This run uses the ASAP7 PDK with modified .lib files. The gates' delay, capacitance and power values were changed, so the results differ from those of the original ASAP7. The other PDK files (.lef, .gds, wire RC) are unchanged.

===== config.mk =====
export PLATFORM = asap7
export DESIGN_NAME = expr_bist_ctrl_flat
export DESIGN_NICKNAME = d
export VERILOG_FILES = /design/src/rtl/expr_bist_pkg.sv /design/src/rtl/expr_bist_ctrl_if.sv /design/src/rtl/expr_misr.sv /design/src/rtl/expr_bist_ctrl.sv /design/src/flat_wrapper.sv
export SDC_FILE = /design/constraint.sdc
export NUM_CORES = 1
export LEC_CHECK = 0
export BUFFER_PORTS_ARGS = -buffer_cell BUFx2_ASAP7_75t_R
export CORE_MARGIN = 1.2
export CORE_UTILIZATION = 56
export CORNER = TC
export DETAILED_ROUTE_END_ITERATION = 6
export GPL_ROUTABILITY_DRIVEN = 0
export PLACE_DENSITY = 0.87
export SYNTH_ARGS = -nofsm -noshare
export SYNTH_HDL_FRONTEND = slang
export SYNTH_SLANG_ARGS = --single-unit
export TC_NLDM_LIB_FILES = /design/modified/asap7sc7p5t_AO_RVT_TT_nldm_211120.lib /design/modified/asap7sc7p5t_INVBUF_RVT_TT_nldm_220122.lib /design/modified/asap7sc7p5t_OA_RVT_TT_nldm_211120.lib /design/modified/asap7sc7p5t_SIMPLE_RVT_TT_nldm_211120.lib /design/modified/asap7sc7p5t_SEQ_RVT_TT_nldm_220123.lib

===== constraint.sdc =====
# times in ps, capacitances in fF
create_clock -name clk -period 530 [get_ports clk]
set_clock_uncertainty 20 [all_clocks]
set_input_delay 53 -clock clk [delete_from_list [all_inputs] [get_ports clk]]
set_output_delay 53 -clock clk [all_outputs]
set_load 2 [all_outputs]

===== src/rtl/expr_bist_pkg.sv =====
// Shared constants, state encoding and LFSR step for the expression BIST.
// Optional golden comparator is enabled by EXPR_BIST_GOLDEN_EN.
package expr_bist_pkg;

  localparam int VEC_W  = 60;
  localparam int RESP_W = 90;

  localparam int LFSR_TAP_HI = 59;
  localparam int LFSR_TAP_LO = 58;

  localparam int MISR_TAP0 = 89;
  localparam int MISR_TAP1 = 88;
  localparam int MISR_TAP2 = 87;
  localparam int MISR_TAP3 = 86;

  localparam logic [RESP_W-1:0] MISR_ONE = 1;
  localparam logic [RESP_W-1:0] MISR_MASK =
      (MISR_ONE << MISR_TAP0) |
      (MISR_ONE << MISR_TAP1) |
      (MISR_ONE << MISR_TAP2) |
      (MISR_ONE << MISR_TAP3);

  localparam logic [VEC_W-1:0] LFSR_ZERO_SUB = 60'h1;

  typedef enum logic [1:0] {
    IDLE,
    RUN,
    DONE
  } state_t;

  function automatic logic [VEC_W-1:0] lfsr_next(
    input logic [VEC_W-1:0] s
  );
    return {s[VEC_W-2:0], s[LFSR_TAP_HI] ^ s[LFSR_TAP_LO]};
  endfunction

  function automatic logic [VEC_W-1:0] lfsr_seed(
    input logic [VEC_W-1:0] s
  );
    return (s == '0) ? LFSR_ZERO_SUB : s;
  endfunction

endpackage


===== src/rtl/expr_bist_ctrl_if.sv =====
// Harness-side bundle of the expression BIST sequencer.
// golden/pass exist only when EXPR_BIST_GOLDEN_EN is defined.
interface expr_bist_ctrl_if;
  import expr_bist_pkg::*;

  logic              start;
  logic              pause;
  logic [VEC_W-1:0]  seed;
  logic [VEC_W-1:0]  stim;
  logic [RESP_W-1:0] resp;
  logic              busy;
  logic              done;
  logic [15:0]       vec_count;
  logic [RESP_W-1:0] signature;
`ifdef EXPR_BIST_GOLDEN_EN
  logic [RESP_W-1:0] golden;
  logic              pass;
`endif

  modport master (
`ifdef EXPR_BIST_GOLDEN_EN
    output golden,
    input  pass,
`endif
    output start,
    output pause,
    output seed,
    output resp,
    input  stim,
    input  busy,
    input  done,
    input  vec_count,
    input  signature
  );

  modport slave (
`ifdef EXPR_BIST_GOLDEN_EN
    input  golden,
    output pass,
`endif
    input  start,
    input  pause,
    input  seed,
    input  resp,
    output stim,
    output busy,
    output done,
    output vec_count,
    output signature
  );

endinterface


===== src/rtl/expr_misr.sv =====
// Multiple-input signature register: shift left, XOR tapped bits into
// bit 0, then XOR in the parallel response word.
module expr_misr
  import expr_bist_pkg::*;
#(
  parameter int           W    = RESP_W,
  parameter logic [W-1:0] TAPS = MISR_MASK
) (
  input  logic         clk,
  input  logic         reset,
  input  logic         clr,
  input  logic         en,
  input  logic [W-1:0] din,
  output logic [W-1:0] sig
);

  logic fb;

  assign fb = ^(sig & TAPS);

  always_ff @(posedge clk) begin
    if (reset || clr) begin
      sig <= '0;
    end else if (en) begin
      sig <= {sig[W-2:0], fb} ^ din;
    end
  end

endmodule


===== src/rtl/expr_bist_ctrl.sv =====
// BIST sequencer: LFSR stimulus, MISR compaction, start/done handshake.
// Define EXPR_BIST_GOLDEN_EN to add the golden signature comparator.
module expr_bist_ctrl
  import expr_bist_pkg::*;
#(
  parameter int NUM_VECTORS = 256
) (
  input logic           clk,
  input logic           reset,
  expr_bist_ctrl_if.slave bus
);

  localparam logic [15:0] LAST = 16'(NUM_VECTORS - 1);

  state_t            state;
  logic [VEC_W-1:0]  lfsr;
  logic [15:0]       cnt;
  logic              busy_q;
  logic              done_q;
  logic              fold;
  logic              clr;
  logic [RESP_W-1:0] misr;
`ifdef EXPR_BIST_GOLDEN_EN
  logic              pass_q;
`endif

  // pause gates every state element, so the final fold is simply deferred
  assign fold = (state == RUN) && !bus.pause;
  assign clr  = (state == IDLE) && bus.start;

  expr_misr #(
    .W    (RESP_W),
    .TAPS (MISR_MASK)
  ) u_misr (
    .clk   (clk),
    .reset (reset),
    .clr   (clr),
    .en    (fold),
    .din   (bus.resp),
    .sig   (misr)
  );

  always_ff @(posedge clk) begin
    if (reset) begin
      state  <= IDLE;
      lfsr   <= LFSR_ZERO_SUB;
      cnt    <= '0;
      busy_q <= 1'b0;
      done_q <= 1'b0;
`ifdef EXPR_BIST_GOLDEN_EN
      pass_q <= 1'b0;
`endif
    end else begin
      done_q <= 1'b0;
      unique case (state)
        IDLE: begin
          if (bus.start) begin
            lfsr   <= lfsr_seed(bus.seed);
            cnt    <= '0;
            busy_q <= 1'b1;
            state  <= RUN;
`ifdef EXPR_BIST_GOLDEN_EN
            pass_q <= 1'b0;
`endif
          end
        end
        RUN: begin
          if (!bus.pause) begin
            lfsr <= lfsr_next(lfsr);
            cnt  <= cnt + 16'd1;
            if (cnt == LAST) begin
              busy_q <= 1'b0;
              done_q <= 1'b1;
              state  <= DONE;
            end
          end
        end
        DONE: begin
`ifdef EXPR_BIST_GOLDEN_EN
          pass_q <= (misr == bus.golden);
`endif
          state <= IDLE;
        end
        default: state <= IDLE;
      endcase
    end
  end

  assign bus.stim      = lfsr;
  assign bus.busy      = busy_q;
  assign bus.done      = done_q;
  assign bus.vec_count = cnt;
  assign bus.signature = misr;
`ifdef EXPR_BIST_GOLDEN_EN
  assign bus.pass      = pass_q;
`endif

endmodule

===== src/flat_wrapper.sv =====
// flat-port wrapper written by rule: the top's interface ports become plain ports
module expr_bist_ctrl_flat import expr_bist_pkg::*;
#(
  parameter int NUM_VECTORS = 256
)
  (clk, reset, bus_start, bus_pause, bus_seed, bus_resp, bus_stim, bus_busy, bus_done, bus_vec_count, bus_signature);
  expr_bist_ctrl_if bus_i ();
  input logic clk;
  input logic reset;
  input wire logic [$bits(bus_i.start)-1:0] bus_start;
  input wire logic [$bits(bus_i.pause)-1:0] bus_pause;
  input wire logic [$bits(bus_i.seed)-1:0] bus_seed;
  input wire logic [$bits(bus_i.resp)-1:0] bus_resp;
  output wire logic [$bits(bus_i.stim)-1:0] bus_stim;
  output wire logic [$bits(bus_i.busy)-1:0] bus_busy;
  output wire logic [$bits(bus_i.done)-1:0] bus_done;
  output wire logic [$bits(bus_i.vec_count)-1:0] bus_vec_count;
  output wire logic [$bits(bus_i.signature)-1:0] bus_signature;
  assign bus_i.start = bus_start;
  assign bus_i.pause = bus_pause;
  assign bus_i.seed = bus_seed;
  assign bus_i.resp = bus_resp;
  assign bus_stim = bus_i.stim;
  assign bus_busy = bus_i.busy;
  assign bus_done = bus_i.done;
  assign bus_vec_count = bus_i.vec_count;
  assign bus_signature = bus_i.signature;
  expr_bist_ctrl #(.NUM_VECTORS(NUM_VECTORS)) u_core (.clk(clk), .reset(reset), .bus(bus_i));
endmodule

===== asap7_excerpts/config.mk =====
# Some lines of asap7/config.mk
# A value set with ?= is a default, which the design's own settings replace.
export DONT_USE_CELLS          = *x1p*_ASAP7* *xp*_ASAP7*
export DONT_USE_CELLS          += SDF* ICG*
export IO_PLACER_H             ?= M4
export IO_PLACER_V             ?= M5
export MIN_ROUTING_LAYER       ?= M2
export MIN_CLK_ROUTING_LAYER   ?= M4
export MAX_ROUTING_LAYER       ?= M7

===== asap7_excerpts/tech.lef =====
# Some lines of asap7/lef/asap7_tech_1x_201209.lef
LAYER M2
  TYPE ROUTING ;
  DIRECTION HORIZONTAL ;
  WIDTH 0.018 ;
  PITCH 0.045 0.036 ;
END M2
LAYER M3
  TYPE ROUTING ;
  DIRECTION VERTICAL ;
  PITCH 0.036 ;
  WIDTH 0.018 ;
END M3
LAYER M4
  TYPE ROUTING ;
  DIRECTION HORIZONTAL ;
  PITCH 0.048 ;
  WIDTH 0.024 ;
END M4
LAYER M5
  TYPE ROUTING ;
  DIRECTION VERTICAL ;
  PITCH 0.048 ;
  WIDTH 0.024 ;
END M5
LAYER M6
  TYPE ROUTING ;
  DIRECTION HORIZONTAL ;
  PITCH 0.064 ;
  WIDTH 0.032 ;
END M6
LAYER M7
  TYPE ROUTING ;
  DIRECTION VERTICAL ;
  PITCH 0.064 ;
  WIDTH 0.032 ;
  TYPE ROUTING ;
  DIRECTION VERTICAL ;
END M7
# Some lines of asap7/lef/asap7sc7p5t_28_R_1x_220121a.lef
SITE asap7sc7p5t
  CLASS CORE ;
  SIZE 0.054 BY 0.270 ;
END asap7sc7p5t

===== asap7_excerpts/setRC.tcl =====
# Some lines of asap7/setRC.tcl
# Resistance in kohm and capacitance in fF, per um of wire. Final timing uses extracted values instead.
set_layer_rc -layer M2 -resistance 4.62311E-02 -capacitance 1.84542E-01
set_layer_rc -layer M3 -resistance 3.63251E-02 -capacitance 1.53955E-01
set_layer_rc -layer M4 -resistance 2.03083E-02 -capacitance 1.89434E-01
set_layer_rc -layer M5 -resistance 1.93005E-02 -capacitance 1.71593E-01
set_layer_rc -layer M6 -resistance 1.18619E-02 -capacitance 1.76146E-01
set_layer_rc -layer M7 -resistance 1.25311E-02 -capacitance 1.47030E-01
set_wire_rc -signal -resistance 3.23151E-02 -capacitance 1.73323E-01
set_wire_rc -clock -resistance 5.13971E-02 -capacitance 1.44549E-01

===== asap7_excerpts/modified/cells.lib =====
/* modified .lib: these are not the original PDK's values */
/* An excerpt, not the whole library; the values are the modified ones that the flow read. Cells:
   for some kinds of gate, the type with the most instances after synthesis of the first run. It
   also covers part of the worst setup path after synthesis of the first run. Delay tables are given
   for some arcs of that path, cut to the rows and columns near its slews and loads. Of an arc's
   conditions, only those that set its delay on the path are kept. Further tables are examples, with
   their first few index points only. All files have the units and conditions of the first.
   Everything else is left out. */
/* /design/modified/asap7sc7p5t_AO_RVT_TT_nldm_211120.lib (modified) */
library (asap7sc7p5t_AO_RVT_TT_nldm_211120) {
  delay_model : table_lookup;
  capacitive_load_unit (1,ff);
  leakage_power_unit : "1pW";
  time_unit : "1ps";
  voltage_unit : "1V";
  nom_voltage : 0.7;
  lu_table_template (delay_template_7x7_x1) {
    variable_1 : input_net_transition;
    variable_2 : total_output_net_capacitance;
  }
  cell (AO32x1_ASAP7_75t_R) {
    area : 0.11664;
    leakage_power () {
      value : 118.948;
    }
    pin (Y) {
      direction : output;
      function : "(A1 * A2 * A3) + (B1 * B2)";
      timing () {
        related_pin : "A1";
        timing_sense : positive_unate;
        timing_type : combinational;
        cell_rise (delay_template_7x7_x1) {
          index_1 ("5, 10");
          index_2 ("0.72, 1.44, 2.88");
          values ( \
            "31.0646, 36.2167, 45.2437", \
            "32.88, 38.1075, 47.1311" \
          );
        }
      }
    }
    pin (A1) {
      direction : input;
      capacitance : 0.562687;
    }
    pin (A2) {
      direction : input;
      capacitance : 0.466897;
    }
    pin (A3) {
      direction : input;
      capacitance : 0.521166;
    }
    pin (B1) {
      direction : input;
      capacitance : 0.496217;
    }
    pin (B2) {
      direction : input;
      capacitance : 0.449269;
    }
  }
}
/* /design/modified/asap7sc7p5t_INVBUF_RVT_TT_nldm_220122.lib (modified) */
library (asap7sc7p5t_INVBUF_RVT_TT_nldm_211120) {
  lu_table_template (delay_template_7x7_x1) {
    variable_1 : input_net_transition;
    variable_2 : total_output_net_capacitance;
  }
  cell (BUFx2_ASAP7_75t_R) {
    area : 0.0729;
    leakage_power () {
      value : 141.883;
    }
    pin (Y) {
      direction : output;
      function : "A";
    }
    pin (A) {
      direction : input;
      capacitance : 0.544965;
    }
  }
  cell (BUFx3_ASAP7_75t_R) {
    area : 0.08748;
    pin (Y) {
      direction : output;
      function : "A";
      timing () {
        related_pin : "A";
        timing_sense : positive_unate;
        timing_type : combinational;
        cell_rise (delay_template_7x7_x1) {
          index_1 ("20, 40");
          index_2 ("1.44, 2.88");
          values ( \
            "27.743, 30.968", \
            "34.8529, 38.1738" \
          );
        }
      }
    }
    pin (A) {
      direction : input;
      capacitance : 0.642182;
    }
  }
  cell (BUFx6f_ASAP7_75t_R) {
    area : 0.1458;
    pin (Y) {
      direction : output;
      function : "A";
      timing () {
        related_pin : "A";
        timing_sense : positive_unate;
        timing_type : combinational;
        cell_fall (delay_template_7x7_x1) {
          index_1 ("40, 80");
          index_2 ("5.76, 11.52");
          values ( \
            "40.2591, 45.5614", \
            "51.8341, 57.3576" \
          );
        }
      }
    }
    pin (A) {
      direction : input;
      capacitance : 1.22693;
    }
  }
  cell (INVx1_ASAP7_75t_R) {
    area : 0.04374;
    leakage_power () {
      value : 61.9021;
    }
    pin (Y) {
      direction : output;
      function : "!A";
      timing () {
        related_pin : "A";
        timing_sense : negative_unate;
        timing_type : combinational;
        cell_rise (delay_template_7x7_x1) {
          index_1 ("5, 10, 20");
          index_2 ("0.72, 1.44, 2.88");
          values ( \
            "9.53187, 13.5809, 21.4942", \
            "12.0051, 16.0299, 23.8918", \
            "15.9986, 21.0707, 29.2071" \
          );
        }
      }
    }
    pin (A) {
      direction : input;
      capacitance : 0.700519;
    }
  }
}
/* /design/modified/asap7sc7p5t_OA_RVT_TT_nldm_211120.lib (modified) */
library (asap7sc7p5t_OA_RVT_TT_nldm_211120) {
  lu_table_template (delay_template_7x7_x1) {
    variable_1 : input_net_transition;
    variable_2 : total_output_net_capacitance;
  }
  power_lut_template (power_template_7x7_x1) {
    variable_1 : input_transition_time;
    variable_2 : total_output_net_capacitance;
  }
  cell (OA211x2_ASAP7_75t_R) {
    area : 0.11664;
    leakage_power () {
      value : 123.588;
    }
    pin (Y) {
      direction : output;
      function : "(A1 * B * C) + (A2 * B * C)";
      internal_power () {
        related_pin : "C";
        when : "(!A1 * A2 * B)";
        rise_power (power_template_7x7_x1) {
          index_1 ("5, 10, 20");
          index_2 ("1.44, 2.88");
          values ( \
            "0.120418, 0.124373", \
            "0.119156, 0.123201", \
            "0.118258, 0.121992" \
          );
        }
      }
    }
    pin (A1) {
      direction : input;
      capacitance : 0.502735;
    }
    pin (A2) {
      direction : input;
      capacitance : 0.532415;
    }
    pin (B) {
      direction : input;
      capacitance : 0.405626;
    }
    pin (C) {
      direction : input;
      capacitance : 0.416588;
    }
  }
  cell (OA31x2_ASAP7_75t_R) {
    area : 0.2187;
    pin (Y) {
      direction : output;
      function : "(A1 * B1) + (A2 * B1) + (A3 * B1)";
      timing () {
        related_pin : "B1";
        timing_sense : positive_unate;
        timing_type : combinational;
        when : "(A1 * !A2 * !A3)";
        cell_fall (delay_template_7x7_x1) {
          index_1 ("20, 40, 80");
          index_2 ("5.76, 11.52");
          values ( \
            "71.3877, 89.3745", \
            "83.7912, 101.619", \
            "105.143, 123.563" \
          );
        }
      }
    }
    pin (A1) {
      direction : input;
      capacitance : 0.908209;
    }
    pin (A2) {
      direction : input;
      capacitance : 0.912907;
    }
    pin (A3) {
      direction : input;
      capacitance : 1.09555;
    }
    pin (B1) {
      direction : input;
      capacitance : 0.516854;
    }
  }
}
/* /design/modified/asap7sc7p5t_SIMPLE_RVT_TT_nldm_211120.lib (modified) */
library (asap7sc7p5t_SIMPLE_RVT_TT_nldm_211120) {
  lu_table_template (delay_template_7x7_x1) {
    variable_1 : input_net_transition;
    variable_2 : total_output_net_capacitance;
  }
  power_lut_template (power_template_7x7_x1) {
    variable_1 : input_transition_time;
    variable_2 : total_output_net_capacitance;
  }
  cell (AND2x2_ASAP7_75t_R) {
    area : 0.08748;
    leakage_power () {
      value : 143.795;
    }
    pin (Y) {
      direction : output;
      function : "(A * B)";
    }
    pin (A) {
      direction : input;
      capacitance : 0.357661;
    }
    pin (B) {
      direction : input;
      capacitance : 0.389478;
    }
  }
  cell (AND3x1_ASAP7_75t_R) {
    area : 0.08748;
    pin (Y) {
      direction : output;
      function : "(A * B * C)";
      timing () {
        related_pin : "C";
        timing_sense : positive_unate;
        timing_type : combinational;
        cell_rise (delay_template_7x7_x1) {
          index_1 ("10, 20");
          index_2 ("0.72, 1.44, 2.88");
          values ( \
            "39.3407, 45.4033, 55.8702", \
            "42.178, 48.2246, 58.6664" \
          );
        }
      }
    }
    pin (A) {
      direction : input;
      capacitance : 0.436419;
    }
    pin (B) {
      direction : input;
      capacitance : 0.409231;
    }
    pin (C) {
      direction : input;
      capacitance : 0.408695;
    }
  }
  cell (NAND2x1_ASAP7_75t_R) {
    area : 0.08748;
    leakage_power () {
      value : 89.4108;
    }
    pin (Y) {
      direction : output;
      function : "(!A) + (!B)";
      timing () {
        related_pin : "B";
        timing_sense : negative_unate;
        timing_type : combinational;
        cell_rise (delay_template_7x7_x1) {
          index_1 ("10, 20, 40");
          index_2 ("0.72, 1.44");
          values ( \
            "10.7717, 13.9587", \
            "14.1069, 17.7867", \
            "18.8425, 23.863" \
          );
        }
      }
    }
    pin (A) {
      direction : input;
      capacitance : 1.00999;
    }
    pin (B) {
      direction : input;
      capacitance : 1.01014;
    }
  }
  cell (NOR2x1_ASAP7_75t_R) {
    area : 0.08748;
    leakage_power () {
      value : 71.3946;
    }
    pin (Y) {
      direction : output;
      function : "(!A * !B)";
      timing () {
        related_pin : "A";
        timing_sense : negative_unate;
        timing_type : combinational;
        cell_rise (delay_template_7x7_x1) {
          index_1 ("5, 10, 20");
          index_2 ("0.72, 1.44");
          values ( \
            "14.1491, 18.4264", \
            "16.4414, 20.7524", \
            "20.0809, 24.8779" \
          );
        }
      }
    }
    pin (A) {
      direction : input;
      capacitance : 0.841142;
    }
    pin (B) {
      direction : input;
      capacitance : 0.854431;
    }
  }
  cell (OR3x1_ASAP7_75t_R) {
    area : 0.08748;
    pin (Y) {
      direction : output;
      function : "(A) + (B) + (C)";
      timing () {
        related_pin : "C";
        timing_sense : positive_unate;
        timing_type : combinational;
        cell_fall (delay_template_7x7_x1) {
          index_1 ("10, 20");
          index_2 ("0.72, 1.44, 2.88");
          values ( \
            "27.3296, 30.7106, 36.3037", \
            "29.2927, 32.669, 38.2391" \
          );
        }
      }
    }
    pin (A) {
      direction : input;
      capacitance : 0.65066;
    }
    pin (B) {
      direction : input;
      capacitance : 0.608368;
    }
    pin (C) {
      direction : input;
      capacitance : 0.608683;
    }
  }
  cell (OR4x1_ASAP7_75t_R) {
    area : 0.10206;
    leakage_power () {
      value : 71.9498;
    }
    pin (Y) {
      direction : output;
      function : "(A) + (B) + (C) + (D)";
    }
    pin (A) {
      direction : input;
      capacitance : 0.655793;
    }
    pin (B) {
      direction : input;
      capacitance : 0.60704;
    }
    pin (C) {
      direction : input;
      capacitance : 0.602555;
    }
    pin (D) {
      direction : input;
      capacitance : 0.623955;
    }
  }
  cell (XOR2x2_ASAP7_75t_R) {
    area : 0.16038;
    leakage_power () {
      value : 198.615;
    }
    pin (Y) {
      direction : output;
      function : "(A * !B) + (!A * B)";
      timing () {
        related_pin : "A";
        timing_sense : positive_unate;
        timing_type : combinational;
        when : "!B";
        cell_rise (delay_template_7x7_x1) {
          index_1 ("5, 10, 20");
          index_2 ("1.44, 2.88");
          values ( \
            "21.0536, 24.6241", \
            "22.1561, 25.7242", \
            "24.2004, 27.7519" \
          );
        }
      }
      internal_power () {
        related_pin : "B";
        when : "!A";
        rise_power (power_template_7x7_x1) {
          index_1 ("5, 10");
          index_2 ("1.44, 2.88");
          values ( \
            "0.162408, 0.167487", \
            "0.16011, 0.165469" \
          );
        }
      }
    }
    pin (A) {
      direction : input;
      capacitance : 1.05896;
    }
    pin (B) {
      direction : input;
      capacitance : 1.11784;
    }
  }
}
/* /design/modified/asap7sc7p5t_SEQ_RVT_TT_nldm_220123.lib (modified) */
library (asap7sc7p5t_SEQ_RVT_TT_nldm_220123) {
  lu_table_template (delay_template_7x7) {
    variable_1 : input_net_transition;
    variable_2 : total_output_net_capacitance;
  }
  power_lut_template (passive_power_template_7x1) {
    variable_1 : input_transition_time;
  }
  cell (DFFHQNx1_ASAP7_75t_R) {
    area : 0.2916;
    leakage_power () {
      value : 137.842;
    }
    pin (QN) {
      direction : output;
      function : "IQN";
      timing () {
        related_pin : "CLK";
        timing_sense : non_unate;
        timing_type : rising_edge;
        cell_rise (delay_template_7x7) {
          index_1 ("5, 10");
          index_2 ("0.72, 1.44, 2.88");
          values ( \
            "46.8856, 51.7585, 59.6949", \
            "48.6113, 53.4897, 61.4278" \
          );
        }
      }
    }
    pin (CLK) {
      direction : input;
      capacitance : 0.422515;
      internal_power () {
        when : "(!D * !QN)";
        fall_power (passive_power_template_7x1) {
          index_1 ("5, 10");
          values ( \
            "0.504977, 0.501956" \
          );
        }
      }
    }
    pin (D) {
      direction : input;
      capacitance : 0.497352;
    }
    ff (IQN,IQNN) {
      clocked_on : "CLK";
      next_state : "!D";
    }
  }
}

The following results are with the modified .lib, not the original.
**Cells and area after synthesis of the first run, for the excerpt's cell types**

Instances and area:

| cell | count | area (sq um) |
|---|---|---|
| INVx1 | 171 | 7.480 |
| DFFHQNx1 | 170 | 49.572 |
| OA211x2 | 94 | 10.964 |
| NAND2x1 | 93 | 8.136 |
| XOR2x2 | 89 | 14.274 |
| AND2x2 | 71 | 6.211 |
| AO32x1 | 58 | 6.765 |
| BUFx2 | 55 | 4.010 |
| OR4x1 | 19 | 1.939 |
| BUFx3 | 12 | 1.050 |
| AND3x1 | 10 | 0.875 |
| OR3x1 | 8 | 0.700 |
| BUFx6f | 5 | 0.729 |
| NOR2x1 | 3 | 0.262 |
| OA31x2 | 1 | 0.219 |
| other types (16) | 99 | 11.270 |
| total | 958 | 124.455 |

**Cell delays on the worst setup path before layout of the first run**

OpenSTA, ideal clock, no wires.

- Kind: register to register
- Clock arrival at the launching flip-flop: 0.0 ps

Arcs:

| cell | arc | transitions | input transition (ps) | fanout | load (fF) | cell delay (ps) | arrival at the output (ps) |
|---|---|---|---|---|---|---|---|
| DFFHQNx1 | CLK to QN | rise to rise | 0.0 | 1 | 1.23 | 48.6 | 48.6 |
| BUFx6f | A to Y | rise to rise | 22.8 | 7 | 5.49 | 30.7 | 79.3 |
| NAND3x1 | A to Y | rise to fall | 17.2 | 4 | 2.73 | 17.4 | 96.7 |
| OA31x2 | B1 to Y | fall to fall | 28.7 | 10 | 6.41 | 78.8 | 175.5 |
| BUFx6f | A to Y | fall to fall | 49.7 | 10 | 5.85 | 43.2 | 218.7 |
| OR3x1 | C to Y | fall to fall | 17.5 | 2 | 1.41 | 32.0 | 250.7 |
| NAND2x1 | B to Y | fall to rise | 16.2 | 1 | 0.41 | 11.3 | 262.1 |
| AND3x1 | C to Y | rise to rise | 18.4 | 1 | 0.64 | 41.1 | 303.1 |
| BUFx3 | A to Y | rise to rise | 20.4 | 1 | 0.50 | 25.8 | 328.9 |

- Arrival: 328.9 ps
- Required time: 492.1 ps
- Path slack: 163.2 ps

The following results are with the modified .lib, not the original.
==> summary.txt, run 1 <==
Worst slew pin tran -> 255 ps
Net Count, Synth -> 1,112
Hold_ws -> 3.33 ps
Overall power -> 0.805 mW
Final Max Slew Viols -> 0
Grt ovf -> 0
Number of detailed-route iterations in the first pass -> 5
GRT Overall Usage -> 12.4%
Global-route wire length before repair -> 4890 um
Power Dens Cells -> 4940 mW/mm^2
DRT iter0 DRCs -> 226
HP Class -> input pin to flip-flop
Slowest-stage cell, CP -> OA31x2
Detail Route Antenna Nets -> 0
Port-buffer cells -> 321
# setup viols final -> 0
Vias in the first global route -> 9,974
Total die area -> 300 sq um
Height of the die -> 17.3 um
Ports -> 322
Seq/Total Area, Yosys -> 39.8%
Vias per cell -> 7.00
Final worst path period share -> 83.3%
Largest net degree at the start of global routing -> 64
Area growth, synth to finish -> 30.9%
Max-cap viol count -> 0
CP required -> 614 ps
Fill cells -> 890
Starting density of the core -> 57.5%
CTS tree -> done
Post-CTS Setup Bufs -> 0
# diodes -> 0
Synth unique cells -> 31
Worst path arrival time -> 526 ps
RSZ-0062 raised after global routing -> false
Hold_buf cts -> 140
Core ar. -> 217 sq um
Routed wire per std cell -> 2.14 um
CTS clock-pin slew for the worst setup and hold paths -> 23 ps
Clk Latency, worst-skew pair -> 122 ps
CP max FO -> 59
Max_slew headroom -> 20.4%
Resized cells post-CTS -> 0
Post-synthesis area per instance -> 0.130 sq um
Setup ws final -> 88.3 ps
Final min period -> 442 ps
VDD IR max -> 2330 uV
Num CTS Buffers -> 17
Worst setup SP type -> flip-flop
Final nets -> 1,545
Gate Count Post-Synth -> 958
Clock root buffer -> BUFx4
Setup TNS -> 0 ps
Final hold vios -> 0
CP Capture Type -> flip-flop
H-tree levels -> 4
Share of layout cells above drive strength 1 -> 60.5%
Dpl ws -> 90.9 ps
Total number of vias -> 10,590
Dpl cells -> 1,329
Width of the chip -> 17.3 um
Drt drc -> 0
Critical-path cell list -> NAND3x1 -> OA31x2 -> BUFx6f -> AND2x2 -> OA21x2
Syn Std Cell Area -> 124 sq um
Outcome -> finished, final reports clean
CTS max path bufs -> 2
Kind of critical path -> flip-flop to flip-flop
Final Non-Filler Cells -> 1,512
Row count -> 54
Leakage -> 135 nW
Routed WL -> 3240 um
Clk sink count -> 170
Flops & latches, synth -> 170
Syn. warnings -> 1
Max frequency -> 2260 MHz
Worst stage delay on the critical path -> 104 ps
Detail Placement HPWL -> 2240 um
## cell usage in the layout (no fill, tap or decap), types with 3 or more instances in the layout
| cell type | netlist | layout |
|---|---|---|
| INVx3 | 0 | 3 |
| AO21x1 | 5 | 5 |
| AND2x2 | 71 | 71 |
| AND3x1 | 10 | 10 |
| XNOR2x2 | 12 | 12 |
| OR3x1 | 8 | 8 |
| NOR2x1 | 3 | 3 |
| BUFx3 | 12 | 7 |
| BUFx10 | 0 | 17 |
| BUFx2 | 55 | 472 |
| AO32x1 | 58 | 58 |
| INVx1 | 171 | 170 |
| AOI21x1 | 3 | 3 |
| OR5x1 | 7 | 7 |
| INVx4 | 0 | 5 |
| XOR2x2 | 89 | 89 |
| OR4x1 | 19 | 19 |
| NAND2x1 | 93 | 93 |
| DFFHQNx1 | 170 | 170 |
| BUFx6f | 5 | 7 |
| OA211x2 | 94 | 94 |
| OA21x2 | 60 | 60 |
## metrics by stage
stage	area [sq um]	utilization, %
final	163	75.2
after global routing	163	75.2
after CTS	162	74.9
after detailed placement	147	67.8
after global placement	147	67.8
after floorplan	124	-
## final cells by class
type | instances | area (sq um) | area share [%]
Clock buffer | 20 | 3.92 | 2.41
Clock inverter | 12 | 1.09 | 0.671
Inverter | 172 | 7.55 | 4.64
Multi-Input combinational cell | 544 | 61.6 | 37.8
Sequential cell | 170 | 49.6 | 30.4
Tap cell | 108 | 3.15 | 1.93
Timing Repair Buffer | 486 | 36.0 | 22.1
## registers in the layout, summed over array words and instances, names as in the netlist
name and count:
u_core.bus.done 1, u_core.bus.stim 60, u_core.u_misr.sig 90, u_core.bus.busy 1
u_core.state 2, u_core.bus.vec_count 16
## cell families after synthesis
group | Yosys count | synth area share, %
and+or+nand+nor | 217 | 15.8
xor gates and xnor gates | 101 | 13.0
DFF | 170 | 39.8
AOI/OAI and AO/OA | 226 | 20.6
buffers and inverters | 244 | 10.7
## power by group
| part | switching (mW) | internal (mW) |
|---|---|---|
| sequential | 0.0105 | 0.354 |
| clock | 0.151 | 0.116 |
| combinational | 0.0932 | 0.0803 |
| total | 0.255 | 0.550 |
## cell usage after synthesis
cell / instances / share of area, %
INVx1: 171 / 6.0
DFFHQNx1: 170 / 40
OA211x2: 94 / 8.8
NAND2x1: 93 / 6.5
XOR2x2: 89 / 11
AND2x2: 71 / 5.0
OA21x2: 60 / 4.9
AO32x1: 58 / 5.4
BUFx2: 55 / 3.2
OR4x1: 19 / 1.6
BUFx3: 12 / 0.84
XNOR2x2: 12 / 1.5
AND3x1: 10 / 0.70
OR3x1: 8 / 0.56
OR5x1: 7 / 0.66
AO21x1: 5 / 0.35
BUFx6f: 5 / 0.59
AOI21x1: 3 / 0.28
NOR2x1: 3 / 0.21
OAI21x1: 2 / 0.19
AND2x4: 1 / 0.12
AND4x1: 1 / 0.082
AND5x1: 1 / 0.094
AO221x1: 1 / 0.12
AO31x2: 1 / 0.19
AOI211x1: 1 / 0.14
INVx2: 1 / 0.047
NAND3x1: 1 / 0.13
NOR3x1: 1 / 0.13
OA31x2: 1 / 0.18
OR2x2: 1 / 0.070
## layer usage
layer | track usage [%] | wire (um) | up-vias
M7 | 0 | 0 | -
M2 | 26.3 | 1060 | 5479
M6 | 0 | 0 | 0
M5 | 3.70 | 143 | 0
M4 | 6.46 | 511 | 154
M3 | 24.3 | 1520 | 925
M1 | - | - | 4032
## critical path, delay by kind of cell, from the launching register on
kind	cells	cell delay, ps
AOI/OAI and AO/OA	2	142
and+or+nand+nor	2	98
DFF	1	78
buffers and inverters	1	70
## path summary, 6_finish.rpt
kind | end | cells past startpoint | from | slack [ps]
worst max-delay path | u_core.bus.stim[52] | 5 | u_core.state[1] | 88
worst max register to register | u_core.bus.stim[52] | 5 | u_core.state[1] | 88
worst min-delay path | u_core.u_misr.sig[65] | 4 | bus_resp[65] | 3
worst min register to register | u_core.bus.vec_count[0] | 1 | u_core.bus.vec_count[0] | 55
Power figures use the tool's default switching activity.
==> run 2, diff against run 1 <==
Settings changed: CORE_UTILIZATION 56 to 52, PLACE_DENSITY 0.87 to 0.82.
Clock period 530 ps to 455 ps, I/O delays scaled along.
The following results are with the modified .lib, not the original.
==> summary.txt, run 2 (synthesis results as in run 1) <==
Outcome -> finished, final reports clean
Switch share -> 32.1% (+0.51 points)
Clock root buffer -> BUFx4
Total die area -> 319 sq um (+6.6%)
Max reg flops -> 90 (unchanged)
CTS tree -> done
Drt drc -> 0 (unchanged)
Setup TNS -> 0 ps (unchanged)
Final min period -> 430 ps (-12.1 ps)
Power share of the clock group -> 32.0% (-1.2 points)
Leakage -> 139 nW (+2.9%)
M4 WL -> 504 um (-1.4%)
Kind of critical path -> flip-flop to flip-flop
Biggest register -> u_core.u_misr.sig
Routed WL -> 3310 um (+2.3%)
Largest net degree at the start of global routing -> 64 (unchanged)
Comb power frac -> 22.5% (+0.9 points)
Clk sink count -> 170 (unchanged)
Critical-path cell list -> NAND3x1 -> OA31x2 -> BUFx6f -> AO21x1 -> OA211x2 -> AOI21x1 -> BUFx2
Detail Placement HPWL -> 2280 um (+1.4%)
Max_slew headroom -> 42.8% (+22 points)
Core ar. -> 233 sq um (+7.5%)
Max frequency -> 2330 MHz (+2.8%)
CTS max path bufs -> 2 (unchanged)
Int Pwr -> 0.634 mW (+15%)
Worst slew pin tran -> 183 ps (-71.8 ps)
RR Startpoint -> u_core.state[1]
Reg power frac -> 45.4% (about the same)
Vias in the first global route -> 10,113 (+1.4%)
Worst R2R End -> u_core.bus.stim[0]
Grt ovf -> 0 (unchanged)
VDD IR max -> 2470 uV (+5.8%)
Number of detailed-route iterations in the first pass -> 4 (-1)
Routed wire per std cell -> 2.11 um (-1.3%)
H-tree levels -> 4 (unchanged)
DRT iter0 DRCs -> 311 (+38%)
Hold Path Origin -> bus_seed[59]
Final Util -> 71.7% (-3.6 points)
Total number of vias -> 10,806 (+2.0%)
HP Class -> input pin to flip-flop
Net Switching -> 0.300 mW (+18%)
Final Non-Filler Cells -> 1,568 (+3.7%)
Width of the chip -> 17.9 um (+3.3%)
Detail Route Antenna Nets -> 0 (unchanged)
Port-buffer cells -> 321 (unchanged)
Worst setup SP type -> flip-flop
GRT Overall Usage -> 12.0% (-0.41 points)
CTS clock-pin slew for the worst setup and hold paths -> 24 ps (about the same)
Height of the die -> 17.9 um (+3.3%)
Global-route wire length before repair -> 5040 um (+3.0%)
CP Capture Type -> flip-flop
RSZ-0062 raised after global routing -> false
Worst hold stages -> 4 (unchanged)
Sequential Area -> 49.6 sq um (unchanged)
Slowest-stage cell, CP -> OA31x2
Power Dens Cells -> 5600 mW/mm^2 (+13%)
Final worst path period share -> 94.4% (+11 points)
Fill cells -> 987 (+11%)
Most frequent cells in the layout -> BUFx2 (519), INVx1 (170), DFFHQNx1 (170), OA211x2 (94), NAND2x1 (93)
Clk Latency, worst-skew pair -> 123 ps (about the same)
Ports -> 322 (unchanged)
Starting density of the core -> 53.5% (-4.0 points)
Dpl cells -> 1,340 (+0.83%)
Hold Path End -> u_core.bus.stim[59]
Final Max Slew Viols -> 0 (unchanged)
Max-cap viol count -> 0 (unchanged)
CP Buf/Inv Count -> 2 (+1)
Reg2reg path depth -> 7 (+2)
# diodes -> 0 (unchanged)
Final hold vios -> 0 (unchanged)
Worst path arrival time -> 521 ps (-5 ps)
Reg2Reg Setup Slack -> 25 ps (-63 ps)
# setup viols final -> 0 (unchanged)
Multi-input logic area -> 61.6 sq um (unchanged)
Crit-path leading delay family -> compound AO/OA/AOI/OAI gates
Most common cell after layout, fill and taps aside -> BUFx2
Final nets -> 1,597 (+3.4%)
Area growth, synth to finish -> 34.0%
M3 routed WL -> 1500 um (-1.1%)
Share of layout cells above drive strength 1 -> 62.0% (+1.4 points)
Row count -> 56 (+3.7%)
Worst stage delay on the critical path -> 87 ps (-17 ps)
Resized cells post-CTS -> 0 (unchanged)
CP required -> 546 ps (-68 ps)
Num CTS Buffers -> 17 (unchanged)
CP max FO -> 16 (-73%)
WL M2 -> 1150 um (+7.8%)
Vias per cell -> 6.89 (-1.6%)
run 2: routing by layer:
| layer | GRT usage (%) | share of wire, % | vias up |
|---|---|---|---|
| M6 | 0 | 0 | 2 |
| M4 | 5.82 | 15 | 174 |
| M1 | - | - | 4136 |
| M3 | 22.9 | 45 | 950 |
| M5 | 3.84 | 4.8 | 2 |
| M2 | 26.4 | 35 | 5542 |
| M7 | 0 | 0.030 | - |
run 2: cell type report:
class	count	share of cell area, %
repair buffers	538	24.1
well taps	112	1.96
flip-flops and latches	170	29.7
inverters	172	4.53
multi-input cells	544	36.9
clock inverters	13	0.699
clock buffers	19	2.11
run 2: through the flow:
stage	setup WS [ps]	hold slack [ps]	power (mW)	instance area, sq um
after floorplan	88.2	51.1	0.572	124
after global placement	35.3	54.1	0.623	148
after detailed placement	32.4	56.2	0.625	148
after CTS	26.9	0.0435	0.930	166
after global routing	11.1	0.0415	0.958	167
final	25.4	3.94	0.934	167
run 2: worst max path at each step:
stage                                from                      end  slack (ps)  cells past startpoint
final                     u_core.state[1]       u_core.bus.stim[0]          25                      7
after global routing      u_core.state[0]     u_core.u_misr.sig[9]          11                      4
after CTS                 u_core.state[1]       u_core.bus.stim[0]          27                      7
after detailed placement  u_core.state[0]    u_core.u_misr.sig[14]          32                      4
after global placement    u_core.state[0]    u_core.u_misr.sig[11]          35                      4
after floorplan           u_core.state[1]  u_core.bus.vec_count[5]          88                      8
run 2: what timing repair did:
| action | in CTS | in global routing |
|---|---|---|
| hold buffers | 182 | 14 |
| setup buffers | 0 | 0 |
| endpoints found under the hold margin | 153 | 14 |
run 2: worst min-delay path, cell delays in order:
cell and delay (ps):
BUFx2 22, AND2x2 33, AO221x1 29, AND2x2 31
run 2: power groups by stage:
| stage | Sequential (mW) | Clock, mW | Combinational, mW |
|---|---|---|---|
| 6_report | 0.424 | 0.299 | 0.210 |
| 5_1_grt | 0.425 | 0.313 | 0.220 |
| 4_1_cts | 0.424 | 0.300 | 0.206 |
| 3_5_place_dp | 0.441 | 0 | 0.184 |
| 3_3_place_gp | 0.440 | 0 | 0.183 |
| 2_1_floorplan | 0.440 | 0 | 0.132 |
==> run 3, diff against run 2 <==
Settings changed: SYNTH_HIERARCHICAL set to 1, SYNTH_MINIMUM_KEEP_SIZE set to 0.
The following results are with the modified .lib, not the original.
==> summary.txt, run 3 <==
Outcome -> finished, final reports clean
Max frequency -> 2300 MHz (-1.3%)
Vias per cell -> 6.72 (-2.5%)
Final hold vios -> 0 (unchanged)
Routed WL -> 3330 um (+0.57%)
# setup viols final -> 0 (unchanged)
Synth unique cells -> 31 (unchanged)
Clk sink count -> 170 (unchanged)
Final instance area -> 169 sq um (+1.2%)
Crit-path leading delay family -> compound AO/OA/AOI/OAI gates
Final Util -> 72.3% (+0.62 points)
Global-route wire length before repair -> 5020 um (-0.38%)
Worst setup SP type -> flip-flop
Number of detailed-route iterations in the first pass -> 6 (+2)
CP max FO -> 13 (-3)
Worst path arrival time -> 520 ps (about the same)
Setup TNS -> 0 ps (unchanged)
Clock root buffer -> BUFx4
Syn Std Cell Area -> 125 sq um (+0.43%)
CTS tree -> done
Worst stage delay on the critical path -> 92 ps (+5 ps)
Top FF cell, synth -> DFFHQNx1
Ys async rst share -> 0% (unchanged)
Net Count, Synth -> 1,106 (-0.54%)
Yosys top cell area share -> 39.7% (-0.17 points)
Max_slew headroom -> 49.1% (+6.3 points)
Synth area leaders -> DFFHQNx1 (40%), XOR2x2 (12%), OA211x2 (8.9%)
Port-buffer cells -> 321 (unchanged)
RSZ-0062 raised after global routing -> false
Clk Latency, worst-skew pair -> 122 ps (about the same)
Final nets -> 1,601 (+0.25%)
Flops & latches, synth -> 170 (unchanged)
Cell taking the most area after synthesis -> DFFHQNx1
Routed wire per std cell -> 2.12 um (+0.32%)
Worst slew pin tran -> 163 ps (-20.2 ps)
# diodes -> 0 (unchanged)
HP Class -> input pin to flip-flop
Row count -> 56 (unchanged)
Grt ovf -> 0 (unchanged)
Final Max Slew Viols -> 0 (unchanged)
CP required -> 540 ps (-6 ps)
CP Buf/Inv Count -> 2 (unchanged)
Biggest register -> u_core/u_misr/sig
Share of layout cells above drive strength 1 -> 57.6% (-4.3 points)
Max reg flops -> 90 (unchanged)
Max-cap viol count -> 0 (unchanged)
Count leader, synth -> INVx1
Power Dens Cells -> 5620 mW/mm^2 (+0.30%)
Height of the die -> 17.9 um (+0.18%)
Final min period -> 435 ps (+5.84 ps)
Area growth, synth to finish -> 35.1%
Kind of critical path -> flip-flop to flip-flop
Total number of vias -> 10,561 (-2.3%)
Critical-path cell list -> NAND3x2 -> OA31x2 -> BUFx6f -> AO21x1 -> OA211x2 -> AOI21x1 -> BUFx2
Starting density of the core -> 53.5% (about the same)
Leakage -> 136 nW (-2.4%)
VDD IR max -> 2540 uV (+3.0%)
CP Capture Type -> flip-flop
Vias in the first global route -> 10,140 (+0.27%)
Most frequent cells in the layout -> BUFx2 (531), INVx1 (173), DFFHQNx1 (170), NAND2x1 (96), OA211x2 (95)
Most common cell after layout, fill and taps aside -> BUFx2
Slowest-stage cell, CP -> OA31x2
H-tree levels -> 4 (unchanged)
Detail Placement HPWL -> 2230 um (-2.2%)
DP Area -> 148 sq um (about the same)
CTS clock-pin slew for the worst setup and hold paths -> 26 ps (about the same)
Total die area -> 321 sq um (+0.37%)
DRT iter0 DRCs -> 383 (+23%)
Drt drc -> 0 (unchanged)
Seq/Total Area, Yosys -> 39.7% (-0.17 points)
GRT Overall Usage -> 12.0% (+0.027 points)
Detail Route Antenna Nets -> 0 (unchanged)
Final worst path period share -> 95.7% (+1.3 points)
Commonest cells post-synth -> INVx1 (176), DFFHQNx1 (170), NAND2x1 (96), OA211x2 (95), XOR2x2 (90)
Num CTS Buffers -> 17 (unchanged)
Core ar. -> 234 sq um (+0.35%)
Post-synthesis area per instance -> 0.131 sq um (+1.1%)
Ports -> 322 (unchanged)
Gate Count Post-Synth -> 952 (-0.63%)
Width of the chip -> 17.9 um (+0.18%)
Largest net degree at the start of global routing -> 92 (+44%)
Syn. warnings -> 34 (+33)
CTS max path bufs -> 2 (unchanged)
-- run 3: cell count changes in the layout (fill, tap and decap cells not counted), sizes merged, moves of 4 or more --
cell   before  now
AND2       72   65
OA21       60    2
AO32       58    0
NAND2      93   97
BUF       557  561
NOR2        3   62
XNOR2      12    7
AO221       1   60
-- run 3: cells by family (layout without fill, tap and decap cells) --
group | after synthesis | count (layout) | share of synthesized area, %
AOI/OAI and AO/OA | 166 | 166 | 16.9
xor gates and xnor gates | 97 | 97 | 12.4
buffers and inverters | 242 | 750 | 10.7
DFF | 170 | 170 | 39.7
and+or+nand+nor | 277 | 277 | 20.3
-- run 3: layer usage --
layer,wire length (um),part of all wire [%],vias to the layer above,track usage [%]
M1,-,-,4089,-
M2,1120,33,5419,24.7
M3,1610,48,810,24.3
M4,360,11,243,4.36
M5,246,7.4,0,5.39
M6,0,0,0,0
M7,0,0,-,0
-- run 3: layout make-up --
class | count | area [sq um]
sequential | 170 | 49.6
clock inverter | 13 | 1.88
tap | 112 | 3.27
clock buffer | 19 | 3.75
timing repair buffer | 542 | 40.5
inverter | 176 | 7.77
fill | 1009 | 64.7
multi-input combinational | 540 | 62.1
-- run 3: worst reg2reg max path, stage by stage (launching register included) --
cell      delay (ps)
DFFHQNx1          76
NAND3x2           27
OA31x2            92
BUFx6f            53
AO21x1            36
OA211x2           63
AOI21x1           22
BUFx2             29
-- run 3: per-stage QoR --
step | cells | total power [mW] | worst slack, ps | hold slack, ps
after detailed placement | 1330 | 0.623 | 42.6 | 66.1
after CTS | 1563 | 0.946 | 22.4 | 0.0513
final | 1572 | 0.948 | 19.5 | 4.87
after global placement | 1330 | 0.621 | 48.6 | 64.6
after global routing | 1572 | 0.973 | 4.58 | 0.666
after floorplan | 952 | 0.571 | 17.7 | 24.4
-- run 3: what timing repair did --
item                                   in CTS  in global routing
resized for setup                           0                  0
setup buffers                               0                  0
setup endpoints to repair                   0                  0
endpoints found under the hold margin     154                  9
hold buffers                              201                  9
-- run 3: worst paths after layout --
path	slack [ps]	end	cells past startpoint	from
max	20	u_core/bus.stim[0]	7	u_core/state[1]
min	5	u_core/bus.stim[50]	4	bus_seed[50]
max reg2reg	20	u_core/bus.stim[0]	7	u_core/state[1]
min reg2reg	66	u_core/bus.vec_count[2]	2	u_core/bus.vec_count[2]
-- run 3: where the power goes --
group	internal, mW	switching, mW
logic	0.0972	0.107
clock network	0.132	0.182
registers	0.413	0.0169
